**config.mk**
```make
export PLATFORM = asap7
export DESIGN_NAME = mc_control_fsm
export DESIGN_NICKNAME = d
export VERILOG_FILES = /design/src/rtl/mc_pkg.sv /design/src/rtl/mc_ctrl_decode.sv /design/src/rtl/mc_control_fsm.sv
export SDC_FILE = /design/constraint.sdc
export NUM_CORES = 1
export LEC_CHECK = 0
export ABC_AREA = 1
export BUFFER_PORTS_ARGS = -buffer_cell BUFx2_ASAP7_75t_R
export CAP_MARGIN = 40
export CORE_MARGIN = 2
export CORE_UTILIZATION = 51
export CORNER = TC
export DETAILED_ROUTE_END_ITERATION = 7
export GPL_TIMING_DRIVEN = 0
export PLACE_DENSITY = 0.84
export SYNTH_ARGS = -nofsm -noshare
export SYNTH_HDL_FRONTEND = slang
export SYNTH_SLANG_ARGS = --single-unit
```
**constraint.sdc**
```tcl
# times in ps, capacitances in fF
create_clock -name clk -period 400 [get_ports clk]
set_input_delay 60 -clock clk [delete_from_list [all_inputs] [get_ports clk]]
set_output_delay 60 -clock clk [all_outputs]
set_load 1 [all_outputs]
```
**src/rtl/mc_pkg.sv**
```systemverilog
// Shared encodings for the multicycle MIPS control unit: state enum, opcodes, mux codes.
package mc_pkg;

  typedef enum logic [3:0] {
    S_FETCH  = 4'd0,
    S_DECODE = 4'd1,
    S_MEMADR = 4'd2,
    S_MEMRD  = 4'd3,
    S_MEMWB  = 4'd4,
    S_MEMWR  = 4'd5,
    S_EXEC   = 4'd6,
    S_RWB    = 4'd7,
    S_BEQ    = 4'd8,
    S_JUMP   = 4'd9,
    S_ADDIEX = 4'd10,
    S_ADDIWB = 4'd11,
    S_BNE    = 4'd12,
    S_UNUSED13 = 4'd13,
    S_UNUSED14 = 4'd14,
    S_HALT   = 4'd15
  } mc_state_t;

  localparam logic [5:0] OP_RTYPE = 6'b000000;
  localparam logic [5:0] OP_LW    = 6'b100011;
  localparam logic [5:0] OP_SW    = 6'b101011;
  localparam logic [5:0] OP_BEQ   = 6'b000100;
  localparam logic [5:0] OP_BNE   = 6'b000101;
  localparam logic [5:0] OP_ADDI  = 6'b001000;
  localparam logic [5:0] OP_J     = 6'b000010;

  localparam logic [1:0] ALU_ADD   = 2'b00;
  localparam logic [1:0] ALU_SUB   = 2'b01;
  localparam logic [1:0] ALU_FUNCT = 2'b10;

  localparam logic [1:0] SRCB_B      = 2'b00;
  localparam logic [1:0] SRCB_FOUR   = 2'b01;
  localparam logic [1:0] SRCB_IMM    = 2'b10;
  localparam logic [1:0] SRCB_IMM_SH = 2'b11;

  localparam logic [1:0] PCSRC_ALU    = 2'b00;
  localparam logic [1:0] PCSRC_ALUOUT = 2'b01;
  localparam logic [1:0] PCSRC_JUMP   = 2'b10;

endpackage

```
**src/rtl/mc_ctrl_decode.sv**
```systemverilog
// Combinational Moore output decode for the control FSM; only pc_en in the branch
// states looks at zero. State 12 decodes only when MC_BNE_EN is defined.
module mc_ctrl_decode
  import mc_pkg::*;
(
  input  mc_state_t  state,
  input  logic       zero,
  output logic       pc_en,
  output logic       iord,
  output logic       mem_read,
  output logic       mem_write,
  output logic       ir_write,
  output logic       mem_to_reg,
  output logic       reg_dst,
  output logic       reg_write,
  output logic       alu_src_a,
  output logic [1:0] alu_src_b,
  output logic [1:0] alu_op,
  output logic [1:0] pc_source,
  output logic       instr_done,
  output logic       halted
);

  always_comb begin
    pc_en      = 1'b0;
    iord       = 1'b0;
    mem_read   = 1'b0;
    mem_write  = 1'b0;
    ir_write   = 1'b0;
    mem_to_reg = 1'b0;
    reg_dst    = 1'b0;
    reg_write  = 1'b0;
    alu_src_a  = 1'b0;
    alu_src_b  = SRCB_B;
    alu_op     = ALU_ADD;
    pc_source  = PCSRC_ALU;
    instr_done = 1'b0;
    halted     = 1'b0;
    case (state)
      S_FETCH: begin
        mem_read  = 1'b1;
        ir_write  = 1'b1;
        pc_en     = 1'b1;
        alu_src_b = SRCB_FOUR;
      end
      S_DECODE: alu_src_b = SRCB_IMM_SH;
      S_MEMADR: begin
        alu_src_a = 1'b1;
        alu_src_b = SRCB_IMM;
      end
      S_MEMRD: begin
        mem_read = 1'b1;
        iord     = 1'b1;
      end
      S_MEMWB: begin
        reg_write  = 1'b1;
        mem_to_reg = 1'b1;
        instr_done = 1'b1;
      end
      S_MEMWR: begin
        mem_write  = 1'b1;
        iord       = 1'b1;
        instr_done = 1'b1;
      end
      S_EXEC: begin
        alu_src_a = 1'b1;
        alu_op    = ALU_FUNCT;
      end
      S_RWB: begin
        reg_write  = 1'b1;
        reg_dst    = 1'b1;
        instr_done = 1'b1;
      end
      S_BEQ: begin
        alu_src_a  = 1'b1;
        alu_op     = ALU_SUB;
        pc_source  = PCSRC_ALUOUT;
        pc_en      = zero;
        instr_done = 1'b1;
      end
`ifdef MC_BNE_EN
      S_BNE: begin
        alu_src_a  = 1'b1;
        alu_op     = ALU_SUB;
        pc_source  = PCSRC_ALUOUT;
        pc_en      = ~zero;
        instr_done = 1'b1;
      end
`endif
      S_JUMP: begin
        pc_en      = 1'b1;
        pc_source  = PCSRC_JUMP;
        instr_done = 1'b1;
      end
      S_ADDIEX: begin
        alu_src_a = 1'b1;
        alu_src_b = SRCB_IMM;
      end
      S_ADDIWB: begin
        reg_write  = 1'b1;
        instr_done = 1'b1;
      end
      S_HALT: halted = 1'b1;
      default: ;
    endcase
  end

endmodule

```
**src/rtl/mc_control_fsm.sv**
```systemverilog
// Multicycle MIPS main control: state register, next-state logic and reset gating.
// Optional bne support is enabled by defining MC_BNE_EN.
module mc_control_fsm
  import mc_pkg::*;
(
  input  logic       clk,
  input  logic       rst,
  input  logic [5:0] opcode,
  input  logic       zero,
  output logic       pc_en,
  output logic       iord,
  output logic       mem_read,
  output logic       mem_write,
  output logic       ir_write,
  output logic       mem_to_reg,
  output logic       reg_dst,
  output logic       reg_write,
  output logic       alu_src_a,
  output logic [1:0] alu_src_b,
  output logic [1:0] alu_op,
  output logic [1:0] pc_source,
  output logic       instr_done,
  output logic       halted,
  output logic [3:0] state
);

  mc_state_t state_q, state_d;
  // Remembers lw vs sw from DECODE so opcode is never looked at after dispatch.
  logic      store_q, store_d;

  always_comb begin
    state_d = state_q;
    store_d = store_q;
    case (state_q)
      S_FETCH:  state_d = S_DECODE;
      S_DECODE: begin
        case (opcode)
          OP_LW: begin
            state_d = S_MEMADR;
            store_d = 1'b0;
          end
          OP_SW: begin
            state_d = S_MEMADR;
            store_d = 1'b1;
          end
          OP_RTYPE: state_d = S_EXEC;
          OP_BEQ:   state_d = S_BEQ;
          OP_J:     state_d = S_JUMP;
          OP_ADDI:  state_d = S_ADDIEX;
`ifdef MC_BNE_EN
          OP_BNE:   state_d = S_BNE;
`endif
          default:  state_d = S_HALT;
        endcase
      end
      S_MEMADR: state_d = store_q ? S_MEMWR : S_MEMRD;
      S_MEMRD:  state_d = S_MEMWB;
      S_EXEC:   state_d = S_RWB;
      S_ADDIEX: state_d = S_ADDIWB;
      S_MEMWB, S_MEMWR, S_RWB, S_BEQ, S_JUMP, S_ADDIWB: state_d = S_FETCH;
`ifdef MC_BNE_EN
      S_BNE:    state_d = S_FETCH;
`endif
      S_HALT:   state_d = S_HALT;
      default:  state_d = S_HALT;
    endcase
  end

  always_ff @(posedge clk or posedge rst) begin
    if (rst) begin
      state_q <= S_FETCH;
      store_q <= 1'b0;
    end else begin
      state_q <= state_d;
      store_q <= store_d;
    end
  end

  logic dec_pc_en, dec_mem_read, dec_mem_write, dec_ir_write;
  logic dec_reg_write, dec_instr_done, dec_halted;

  mc_ctrl_decode u_decode (
    .state      (state_q),
    .zero       (zero),
    .pc_en      (dec_pc_en),
    .iord       (iord),
    .mem_read   (dec_mem_read),
    .mem_write  (dec_mem_write),
    .ir_write   (dec_ir_write),
    .mem_to_reg (mem_to_reg),
    .reg_dst    (reg_dst),
    .reg_write  (dec_reg_write),
    .alu_src_a  (alu_src_a),
    .alu_src_b  (alu_src_b),
    .alu_op     (alu_op),
    .pc_source  (pc_source),
    .instr_done (dec_instr_done),
    .halted     (dec_halted)
  );

  // State reads as FETCH during reset, so its enables must be masked explicitly.
  assign pc_en      = dec_pc_en      & ~rst;
  assign mem_read   = dec_mem_read   & ~rst;
  assign mem_write  = dec_mem_write  & ~rst;
  assign ir_write   = dec_ir_write   & ~rst;
  assign reg_write  = dec_reg_write  & ~rst;
  assign instr_done = dec_instr_done & ~rst;
  assign halted     = dec_halted     & ~rst;
  assign state      = state_q;

endmodule

```
# After elaboration in Yosys (flattened, before gate mapping)
# Cells that the tools add are included.
totals:
  out_inout_bits: 21
  wordCells: 57
  regBits: 5
  in_bits: 9
classes:
  muxes: 18
  bitwise: 8
  eq_ne: 17
  reduce_logical: 12
op_table:
  columns: ["operator", "count"]
  rows:
  - ["one-hot mux 4 bit (7 select lines)", 1]
  - ["== test 4 bit (second input constant)", 5]
  - ["one-hot mux 4 bit (5 select lines)", 1]
  - ["== test 4 x 3 -> 1 bit (second input constant)", 4]
  - ["== test 6 bit (second input constant)", 2]
  - ["two-way mux 1 bit", 10]
  - ["OR reduction 2 bit", 5]
  - ["== test 4 x 2 -> 1 bit (second input constant)", 2]
  - ["one-hot mux 2 bit (2 select lines)", 2]
  - ["AND 1 bit", 7]
  - ["== test 6 x 2 -> 1 bit (second input constant)", 1]
  - ["== test 6 x 3 -> 1 bit (second input constant)", 1]
  - ["== test 6 x 4 -> 1 bit (second input constant)", 1]
  - ["logical NOT 6 bit", 1]
  - ["one-hot mux 2 bit (3 select lines)", 1]
  - ["OR reduction 6 bit", 1]
  - ["== test 4 x 1 -> 1 bit (second input constant)", 1]
  - ["logical NOT 4 bit", 1]
  - ["one-hot mux 1 bit (2 select lines)", 2]
  - ["OR reduction 4 bit", 1]
  - ["two-way mux 3 bit", 1]
  - ["OR reduction 3 bit", 1]
  - ["AND reduction 2 bit", 1]
  - ["nonzero test 2 bit", 1]
  - ["NOT 1 bit", 1]

# Depth between registers and ports, before layout
# Gate-level depths: netlist of run 1.
logic_depth:
  depth_word: 4
  ltp_mapped: 7

# By module
# From an unflattened synthesis of run 1, not the netlist that was laid out.
unflattened:
  hier_cells: 105
  area_unflattened_um2: 11.824
by_module_without_submodules:
  columns: ["module", "cells_each", "seq_area_each_um2", "area_each_um2", "n_inst"]
  rows:
  - ["mc_control_fsm", 68, 1.895, 8.179, 1]
  - ["mc_ctrl_decode", 37, 0.000, 3.645, 1]

# Least setup slack after synthesis of run 1
# No wires, ideal clock.
synth_timing:
  path_type: "register to output"
  start: "register state_q[0] (netlist: state[0])"
  end: "output instr_done"
  arrival_time_ps: 183.6
  path_stages_with_launch: 6
  path_slack_ps: 156.4
  cell_sequence: "DFFASRHQNx1 -> INVx4 -> NOR2x1 -> INVx1 -> AND2x2 -> AND3x1"
synth_via:
  elab_chain_cells: 4
synth_rtl:
  columns: ["element", "line_no", "text"]
  rows:
  - ["from (decl)", "mc_control_fsm.sv:27", "mc_state_t state_q, state_d;"]
  - ["from (signal assigned)", "mc_control_fsm.sv:74", "state_q <= state_d;"]
  - ["== test 4 x 3 -> 1 bit / == test 4 bit (equally long branches)", "mc_ctrl_decode.sv:39", "case (state)"]
  - ["OR reduction 6 bit (no line) (*)", null, null]
  - ["two-way mux 1 bit (*)", "mc_ctrl_decode.sv:39", null]
  - ["AND 1 bit (*)", "mc_control_fsm.sv:107", "assign instr_done = dec_instr_done & ~rst;"]
  - ["to (decl)", "mc_control_fsm.sv:22", "output logic instr_done,"]
# Mark *: on every way between the ends. The rest lies on a longest branch, timed or not.

# Worst setup path after layout of run 1
# Ends and elaborated chain as after synthesis.

==> qor.csv, run 1 <==
metric,value,unit
status,completed,
Sw Ratio,29.2,%
synth unique cells,24,
CP bufs+invs,3,
period utilization,78.9,%
Rows,14,
sequential share of power,34.9,%
final hold vios,0,
critical path class,flop to output pin,
top sig layer,M5,
M2 Wirelength,76,µm
WL/cell,1.53,µm
Setup Slack @ Placement,127,ps
max capacitance violation total,0,
setup slack after layout,84.4,ps
"FF+latch count, synth",5,
DRC,0,
fillers,95,
Int Pwr,23.9,µW
# H-tree levels,1,
origin of the critical flop-to-flop path,state[0],
drt via density,5.54,
CP Max Fanout,6,
Mapped Cells,84,
area of the multi-input gates,5.70,µm²
CTS tree,done,
Worst Tran Pin Value,86.5,ps
Routed M3 length,121,µm
Root Buffer,BUFx2,
RD Place Congestion,0.507,
R2R Setup Slk,173,ps
FF-to-FF End,store_q,
"commonest non-fill, non-tap cells in the layout","34 x BUFx2, 16 x NOR2x1, 11 x INVx1, 9 x NAND2x1, 7 x AO21x1",
register area share after synthesis,21.6,%
Clock power frac,47.9,%
proportion of power drawn by combinational gates,17.2,%
Crit. End Element,output pin,
M4 WL post-DR,21,µm
Crit-path slowest cell,DFFASRHQNx1,
CP peak stage delay,82,ps
relative slew slack,73.0,%
pin count of the biggest net entering global routing,13,
clk buf depth,2,
Post-Syn Area,8.76,µm²
chip width,8.15,µm
clock slew at the register clock pins of the worst setup and hold paths,13,ps
gr ovfl total,0,
"commonest non-fill, non-tap cell in the layout",BUFx2,
worst path cell trace,"INVx4, NOR2x1, INVx1, AND2x2, AND3x1, BUFx2",
final setup vio count,0,
DR iter-0 viols,11,
filler-free cell count of the finished design,149,
Worst EP required,340,ps
Worst Path Arrival,256,ps
Seq. cell area,1.90,µm²
io pins,30,
initial core utilization,57.2,%
Hold Crit Class,input pin to async pin,
gr usage total,4.37,%
mean post-synth cell area,0.104,µm²
Clock Skews,2.12,ps
full die area,66.3,µm²
Worst path top cell family by delay,flip-flops,
P_leak,0.0124,µW
setup_tns,0,ps
synth warn,1,
post-cts hold buffer count,0,
Clock Sinks,5,
switching power,9.84,µW
Worst R2R Path Depth,6,
DP HPWL,207,µm
startpoint class of the critical path,flop,
PD cells,2770,mW/mm²
fin nets,131,
TritonCTS Buffers,3,
CP Launch Point,state[0],
WL final,228,µm
share of cells above drive strength 1,42.1,%
"Slew Viols, Final",0,
vias in the first global route,807,
I/O Buffers,29,
vias post-DR,825,
TritonRoute pass-1 iters,3,
RSZ-0062 raised after global routing,false,
post-route ant nets,0,
Layout area overhead,38.8,%
VDD IR max,1.25,mV
CTS resizes,0,
max frequency,3.17,GHz
worst skew pair latency,36,ps
first-pass GRT wire length,375,µm
Die Y,8.15,µm
cell count after placement,145,
min Tclk post-route,316,ps
Ant. Diodes,0,
core area,15.3,µm²
Setup Buffers After CTS,0,
-- cells by family (layout without fill, tap and decap cells) --
family,count (synthesis),in the layout,synth area share (%)
flops,5,5,21.6
simple gates,39,39,40.9
buf+inv,19,52,12.8
compound gates,20,20,24.1
other cells,1,5,0.499
-- area by class of cell --
| class | instances | area share (%) |
|---|---|---|
| clock buffers | 4 | 2.40 |
| plain buffers | 3 | 2.52 |
| well taps | 28 | 6.71 |
| tie cells | 5 | 1.80 |
| flip-flops and latches | 5 | 15.6 |
| multi-input cells | 59 | 46.9 |
| inverters | 16 | 6.71 |
| repair buffers | 29 | 17.4 |
-- metrics by stage --
step | area, µm² | total power (µW) | utilization (%) | hold slack (ps)
after floorplan | 8.94 | 15.3 | - | 58.6
after global placement | 11.9 | 17.7 | 77.5 | 75.0
after detailed placement | 11.9 | 17.8 | 77.5 | 75.4
after CTS | 12.2 | 33.9 | 79.4 | 39.4
after global routing | 12.2 | 35.6 | 79.4 | 39.3
final | 12.2 | 33.7 | 79.4 | 41.0
-- sequential cells by signal, indices dropped and copies added (netlist names) --
name     cells
store_q      1
state        4
-- per-layer routing --
| layer | GRT usage (%) | vias up |
|---|---|---|
| M1 | - | 334 |
| M2 | 8.12 | 413 |
| M3 | 9.73 | 55 |
| M4 | 1.77 | 23 |
| M5 | 1.42 | 0 |
| M6 | 0 | 0 |
| M7 | 0 | - |
-- synthesized netlist by cell type --
| cell | n | area [µm²] |
|---|---|---|
| AND2x2 | 3 | 0.262 |
| OA21x2 | 3 | 0.306 |
| BUFx3 | 1 | 0.0875 |
| AOI21x1 | 4 | 0.467 |
| TIEHIx1 | 1 | 0.0437 |
| AO21x1 | 7 | 0.612 |
| NOR2x1 | 16 | 1.40 |
| NAND2x1 | 9 | 0.787 |
| NAND2x2 | 1 | 0.146 |
| OAI22x1 | 1 | 0.146 |
| AND3x1 | 6 | 0.525 |
| AND5x1 | 1 | 0.117 |
| BUFx2 | 1 | 0.0729 |
| AND4x1 | 1 | 0.102 |
| BUFx6f | 1 | 0.146 |
| INVx2 | 3 | 0.175 |
| INVx4 | 1 | 0.0875 |
| OAI21x1 | 4 | 0.467 |
| DFFASRHQNx1 | 5 | 1.90 |
| OA211x2 | 1 | 0.117 |
| NOR2x2 | 1 | 0.146 |
| AND3x2 | 1 | 0.102 |
| INVx1 | 11 | 0.481 |
| INVx3 | 1 | 0.0729 |
-- worst max-delay path by stage --
stage | endpoint | slack [ps] | cells after the start
finish | instr_done | 84 | 6
CTS | instr_done | 85 | 6
detailed placement | instr_done | 127 | 6
floorplan | instr_done | 156 | 5
global route | instr_done | 75 | 6
global placement | instr_done | 128 | 6
-- power by group through the flow --
stage / clock, µW / combinational [µW] / sequential [µW]
finish: 16.1 / 5.82 / 11.8
global route: 17.8 / 6.12 / 11.7
CTS: 16.4 / 5.78 / 11.8
detailed placement: 0 / 5.77 / 12.0
global placement: 0 / 5.65 / 12.0
floorplan: 0 / 3.34 / 12.0
Power figures use the tool's default switching activity.
==> inputs of run 2 (changes only) <==
ABC_AREA = 0   (was 1)
CORE_UTILIZATION = 48   (was 51)
PLACE_DENSITY = 0.79   (was 0.84)
clock period = 319 ps   (was 400 ps; I/O delays follow)
==> qor.csv, run 2 <==
metric,value,unit,change
vias post-DR,904,,was 825
pin count of the biggest net entering global routing,11,,was 13
M2 Wirelength,76,µm,unchanged
post-route ant nets,0,,unchanged
fin nets,130,,was 131
Crit. End Element,output pin,,unchanged
final setup vio count,0,,unchanged
XOR/XNOR Fraction of Synth Area,7.06,%,was 0%
M4 WL post-DR,27,µm,was 21 µm
drt via density,6.03,,was 5.54
CTS resizes,0,,unchanged
Setup Buffers After CTS,0,,unchanged
DR iter-0 viols,14,,was 11
fillers,111,,was 95
simple logic cell fraction of the synthesized area,38.0,%,was 40.9%
RD Place Congestion,0.533,,was 0.507
Die Y,8.40,µm,was 8.15 µm
area post-placement,12.5,µm²,was 11.9 µm²
PD cells,19800,mW/mm²,was 2770 mW/mm²
initial core utilization,53.1,%,was 57.2%
Worst Path Arrival,236,ps,was 256 ps
vias in the first global route,838,,was 807
Adder-Cell Fraction of Synth Area,0,%,unchanged
worst path cell trace,"BUFx3, XOR2x2, AND3x1, BUFx2",,"was INVx4, NOR2x1, INVx1, AND2x2, AND3x1, BUFx2"
core area,17.5,µm²,was 15.3 µm²
CP Max Fanout,10,,was 6
VDD IR max,6.06,mV,was 1.25 mV
register area share after synthesis,20.4,%,was 21.6%
max frequency,3.52,GHz,
full die area,70.5,µm²,was 66.3 µm²
TritonRoute pass-1 iters,3,,unchanged
Clock Skews,1.37,ps,was 2.12 ps
dominant synthesized flop cell,DFFASRHQNx1,,unchanged
"FF+latch count, synth",5,,unchanged
top cell type by total area after synthesis,DFFASRHQNx1,,unchanged
critical path class,flop to output pin,,unchanged
gr usage total,4.20,%,was 4.37%
status,completed,,unchanged
startpoint class of the critical path,flop,,unchanged
Rows,15,,was 14
clk buf depth,2,,unchanged
clock slew at the register clock pins of the worst setup and hold paths,12,ps,was 13 ps
DRC,0,,unchanged
post-cts hold buffer count,0,,unchanged
chip width,8.40,µm,was 8.15 µm
"FFs w/ async S/R, synth",100,%,unchanged
"commonest non-fill, non-tap cells in the layout","37 x BUFx2, 8 x INVx1, 8 x AND3x1, 8 x AO21x1",,"was 34 x BUFx2, 16 x NOR2x1, 11 x INVx1, 9 x NAND2x1, 7 x AO21x1"
Routed M3 length,127,µm,was 121 µm
fin area,12.7,µm²,was 12.2 µm²
io pins,30,,unchanged
max capacitance violation total,0,,unchanged
WL final,242,µm,was 228 µm
Crit-path slowest cell,DFFASRHQNx1,,unchanged
Post-synth top cells,"8 x AND3x1, 8 x AO21x1, 8 x INVx1",,"was 16 x NOR2x1, 11 x INVx1, 9 x NAND2x1"
setup_tns,0,ps,unchanged
"Slew Viols, Final",0,,unchanged
WL/cell,1.61,µm,was 1.53 µm
share of cells above drive strength 1,51.7,%,was 42.1%
Largest register FFs,4,,unchanged
CP peak stage delay,79,ps,was 82 ps
Mapped Cells,83,,was 84
Ant. Diodes,0,,unchanged
"top cells by area, synth","DFFASRHQNx1 20%, AND3x1 7.5%, AO21x1 7.5%",,"was DFFASRHQNx1 22%, NOR2x1 16%, NAND2x1 9.0%"
Hold Crit Class,input pin to async pin,,unchanged
Root Buffer,BUFx2,,unchanged
final hold vios,0,,unchanged
worst skew pair latency,35,ps,was 36 ps
P_leak,0.0101,µW,was 0.0124 µW
min Tclk post-route,284,ps,
Worst EP required,271,ps,was 340 ps
hold_ws,31.7,ps,was 41.0 ps
relative slew slack,81.1,%,was 73.0%
Post-Syn Area,9.29,µm²,was 8.76 µm²
largest family of logic cells by synthesized area,simple AND/OR/NAND/NOR gates,,unchanged
I/O Buffers,29,,unchanged
# H-tree levels,1,,unchanged
DP HPWL,205,µm,was 207 µm
synth warn,1,,unchanged
TritonCTS Buffers,3,,unchanged
mean post-synth cell area,0.112,µm²,was 0.104 µm²
first-pass GRT wire length,389,µm,was 375 µm
Clock Sinks,5,,unchanged
complex-gate fraction of the synthesized area,20.9,%,was 24.1%
Worst Tran Pin Value,60.6,ps,was 86.5 ps
gr ovfl total,0,,unchanged
period utilization,89.1,%,
area share of the largest cell type after synthesis,20.4,%,was 21.6%
area of the multi-input gates,6.12,µm²,was 5.70 µm²
Layout area overhead,37.2,%,was 38.8%
Seq. cell area,1.90,µm²,unchanged
RSZ-0062 raised after global routing,false,,unchanged
synth unique cells,31,,was 24
"commonest non-fill, non-tap cell in the layout",BUFx2,,unchanged
CTS tree,done,,unchanged
-- run 2: cell types whose count changed in the layout (fill, tap and decap cells not counted), sizes merged, moves of 4 or more --
cell,change
OAI21,-4
OR5,+4
AND4,+6
INV,-4
BUF,+4
AOI21,-4
NAND2,-7
NOR2,-13
-- run 2: cells by family (layout without fill, tap and decap cells) --
logic type | count (synthesis) | count (layout)
simple gates | 37 | 37
buf+inv | 19 | 52
compound gates | 17 | 17
flops | 5 | 5
xor+xnor | 4 | 4
other cells | 1 | 5
-- run 2: layout make-up --
cell class              count  share of cell area (%)
plain buffers               7                    5.03
flip-flops and latches      5                    14.9
clock buffers               4                    2.29
inverters                  12                    4.58
multi-input cells          58                    48.1
well taps                  30                    6.86
tie cells                   5                    1.72
repair buffers             29                    16.6
-- run 2: per-layer routing --
metal | share of wire [%] | global-route usage, %
M2 | 31 | 7.82
M3 | 52 | 9.32
M4 | 11 | 1.36
M5 | 4.5 | 1.73
M6 | 0 | 0
M7 | 0 | 0
-- run 2: worst max-delay path, delay by kind of cell, from the launching register on --
| kind | cells | cell delay, ps |
|---|---|---|
| flops | 1 | 79 |
| buf+inv | 2 | 60 |
| xor+xnor | 1 | 37 |
| simple gates | 1 | 23 |
-- run 2: through the flow --
step | utilization (%) | power [µW] | worst slack (ps) | cells
detailed placement | 71.2 | 234 | 73.7 | 146
finish | 72.8 | 252 | 34.8 | 150
CTS | 72.8 | 255 | 33.9 | 150
global placement | 71.2 | 233 | 76.3 | 146
floorplan | - | 183 | 100 | 87
global route | 72.8 | 263 | 28.9 | 150
-- run 2: where the power goes --
group	total, µW	internal [µW]	switching, µW
Clock	19.7	12.5	7.18
Sequential	40.3	30.7	9.57
Combinational	192	100	92.0
-- run 2: path summary, 6_finish.rpt --
kind | startpoint | endpoint | slack (ps) | depth (start not counted)
worst max-delay path | state[1] | iord | 35 | 4
max in group asynchronous | rst | state[1] | 271 | 2
worst max register to register | state[0] | store_q | 101 | 4
min in group clk | opcode[4] | state[3] | 57 | 3
worst min-delay path | rst | state[0] | 32 | 2
worst min register to register | store_q | store_q | 86 | 2
==> inputs of run 3 (changes only) <==
CELL_PAD_IN_SITES_DETAIL_PLACEMENT = 0   (was not set)
CELL_PAD_IN_SITES_GLOBAL_PLACEMENT = 1   (was not set)
CORE_UTILIZATION = 35   (was 48)
PLACE_DENSITY = not set   (was 0.79)
PLACE_DENSITY_LB_ADDON = 0.1   (was not set)
clock period = 270 ps   (was 319 ps; I/O delays follow)
==> qor.csv, run 3 (same netlist as run 2, synthesis figures left out) <==
metric,value,unit,change
vias in the first global route,912,,was 838
CTS tree,done,,unchanged
pin count of the biggest net entering global routing,11,,unchanged
Layout area overhead,54.2,%,was 37.2%
final setup vio count,0,,unchanged
period utilization,99.3,%,
Ant. Diodes,0,,unchanged
R2R Setup Slk,53,ps,was 101 ps
I/O Buffers,29,,unchanged
core area,24.7,µm²,was 17.5 µm²
"commonest non-fill, non-tap cell in the layout",BUFx2,,unchanged
area post-placement,12.6,µm²,was 12.5 µm²
TritonCTS Buffers,3,,unchanged
Clock Skews,1.79,ps,was 1.37 ps
share of cells above drive strength 1,57.6,%,was 51.7%
fin nets,142,,was 130
chip width,9.15,µm,was 8.40 µm
Rows,18,,was 15
io pins,30,,unchanged
RSZ-0062 raised after global routing,true,,was false
"commonest non-fill, non-tap cells in the layout","32 x BUFx2, 16 x BUFx3, 8 x AND3x1, 8 x AO21x1, 7 x INVx1",,"was 37 x BUFx2, 8 x INVx1, 8 x AND3x1, 8 x AO21x1"
RD Place Congestion,0.500,,was 0.533
PD cells,25000,mW/mm²,was 19800 mW/mm²
max capacitance violation total,0,,unchanged
DP HPWL,217,µm,was 205 µm
Clock Sinks,5,,unchanged
drt via density,5.90,,was 6.03
first-pass GRT wire length,432,µm,was 389 µm
VDD IR max,9.97,mV,was 6.06 mV
M2 Wirelength,96,µm,was 76 µm
top sig layer,M5,,unchanged
vias post-DR,992,,was 904
DR iter-0 viols,8,,was 14
gr ovfl total,0,,unchanged
setup_tns,0,ps,unchanged
WL final,287,µm,was 242 µm
Hold Crit Class,input pin to async pin,,unchanged
clock slew at the register clock pins of the worst setup and hold paths,12,ps,about the same
final hold vios,0,,unchanged
worst skew pair latency,36,ps,was 35 ps
startpoint class of the critical path,flop,,unchanged
P_leak,0.0121,µW,was 0.0101 µW
post-route ant nets,0,,unchanged
Routed M3 length,148,µm,was 127 µm
min Tclk post-route,268,ps,
Worst Path Arrival,228,ps,was 236 ps
status,completed,,unchanged
WL/cell,1.71,µm,was 1.61 µm
Largest register FFs,4,,unchanged
M4 WL post-DR,25,µm,was 27 µm
Root Buffer,BUFx2,,unchanged
relative slew slack,80.9,%,was 81.1%
"Slew Viols, Final",0,,unchanged
post-cts hold buffer count,0,,unchanged
# H-tree levels,1,,unchanged
max frequency,3.73,GHz,
Worst Tran Pin Value,61.2,ps,was 60.6 ps
initial core utilization,37.6,%,was 53.1%
Die Y,9.15,µm,was 8.40 µm
Crit. End Element,output pin,,unchanged
full die area,83.7,µm²,was 70.5 µm²
Worst EP required,230,ps,was 271 ps
CP Max Fanout,4,,was 10
gr usage total,3.86,%,was 4.20%
fin area,14.3,µm²,was 12.7 µm²
clk buf depth,2,,unchanged
TritonRoute pass-1 iters,4,,was 3
DRC,0,,unchanged
critical path class,flop to output pin,,unchanged
-- run 3: timing repair --
item,in CTS,in global routing
pin swaps,2,3
gates resized for setup,6,8
gates cloned,0,1
setup buffers,1,10
endpoints found under the setup margin,4,5
-- run 3: cell type report --
type	instances	area (µm²)
fill	163	10.4
multi-input combinational	58	6.24
timing repair buffer	41	3.19
sequential	5	1.90
tap	36	1.05
buffer	7	0.831
inverter	12	0.598
clock buffer	4	0.292
tie	5	0.219
-- run 3: worst paths after layout --
check / start / to / cells after the start
min in group clk: opcode[4] / state[3] / 3
max: state[1] / pc_en / 5
min reg2reg: store_q / store_q / 2
max reg2reg: state[0] / store_q / 4
max in group asynchronous: rst / state[3] / 2
min: rst / state[0] / 2
-- run 3: metrics by stage --
| step | worst slack (ps) | instances | power [µW] | utilization [%] | hold slack [ps] |
|---|---|---|---|---|---|
| after global placement | 34.3 | 152 | 278 | 51.2 | 61.5 |
| after detailed placement | 33.6 | 152 | 279 | 51.2 | 62.4 |
| final | 1.79 | 168 | 359 | 58.0 | 23.3 |
| after global routing | -3.00 | 168 | 373 | 58.0 | 23.6 |
| after floorplan | 58.8 | 87 | 216 | - | 33.8 |
| after CTS | 0.106 | 157 | 312 | 53.1 | 23.5 |
-- run 3: power by group --
part           switching (µW)  leakage (µW)  internal (µW)
clock                    8.77      0.000273           14.8
combinational             125        0.0109            163
sequential               11.4      0.000844           36.3
-- run 3: critical path: stages (launching register included) --
cell and delay, ps:
DFFASRHQNx1 78, BUFx3 34, NAND2x2 12, NOR2x1 12
OA211x2 37, BUFx3 19
-- run 3: per-layer routing --
layer | track usage (%) | vias to the layer above
M3 | 7.89 | 65
M6 | 0 | 0
M5 | 2.15 | 0
M4 | 1.09 | 25
M2 | 7.56 | 514
M7 | 0 | -
M1 | - | 388
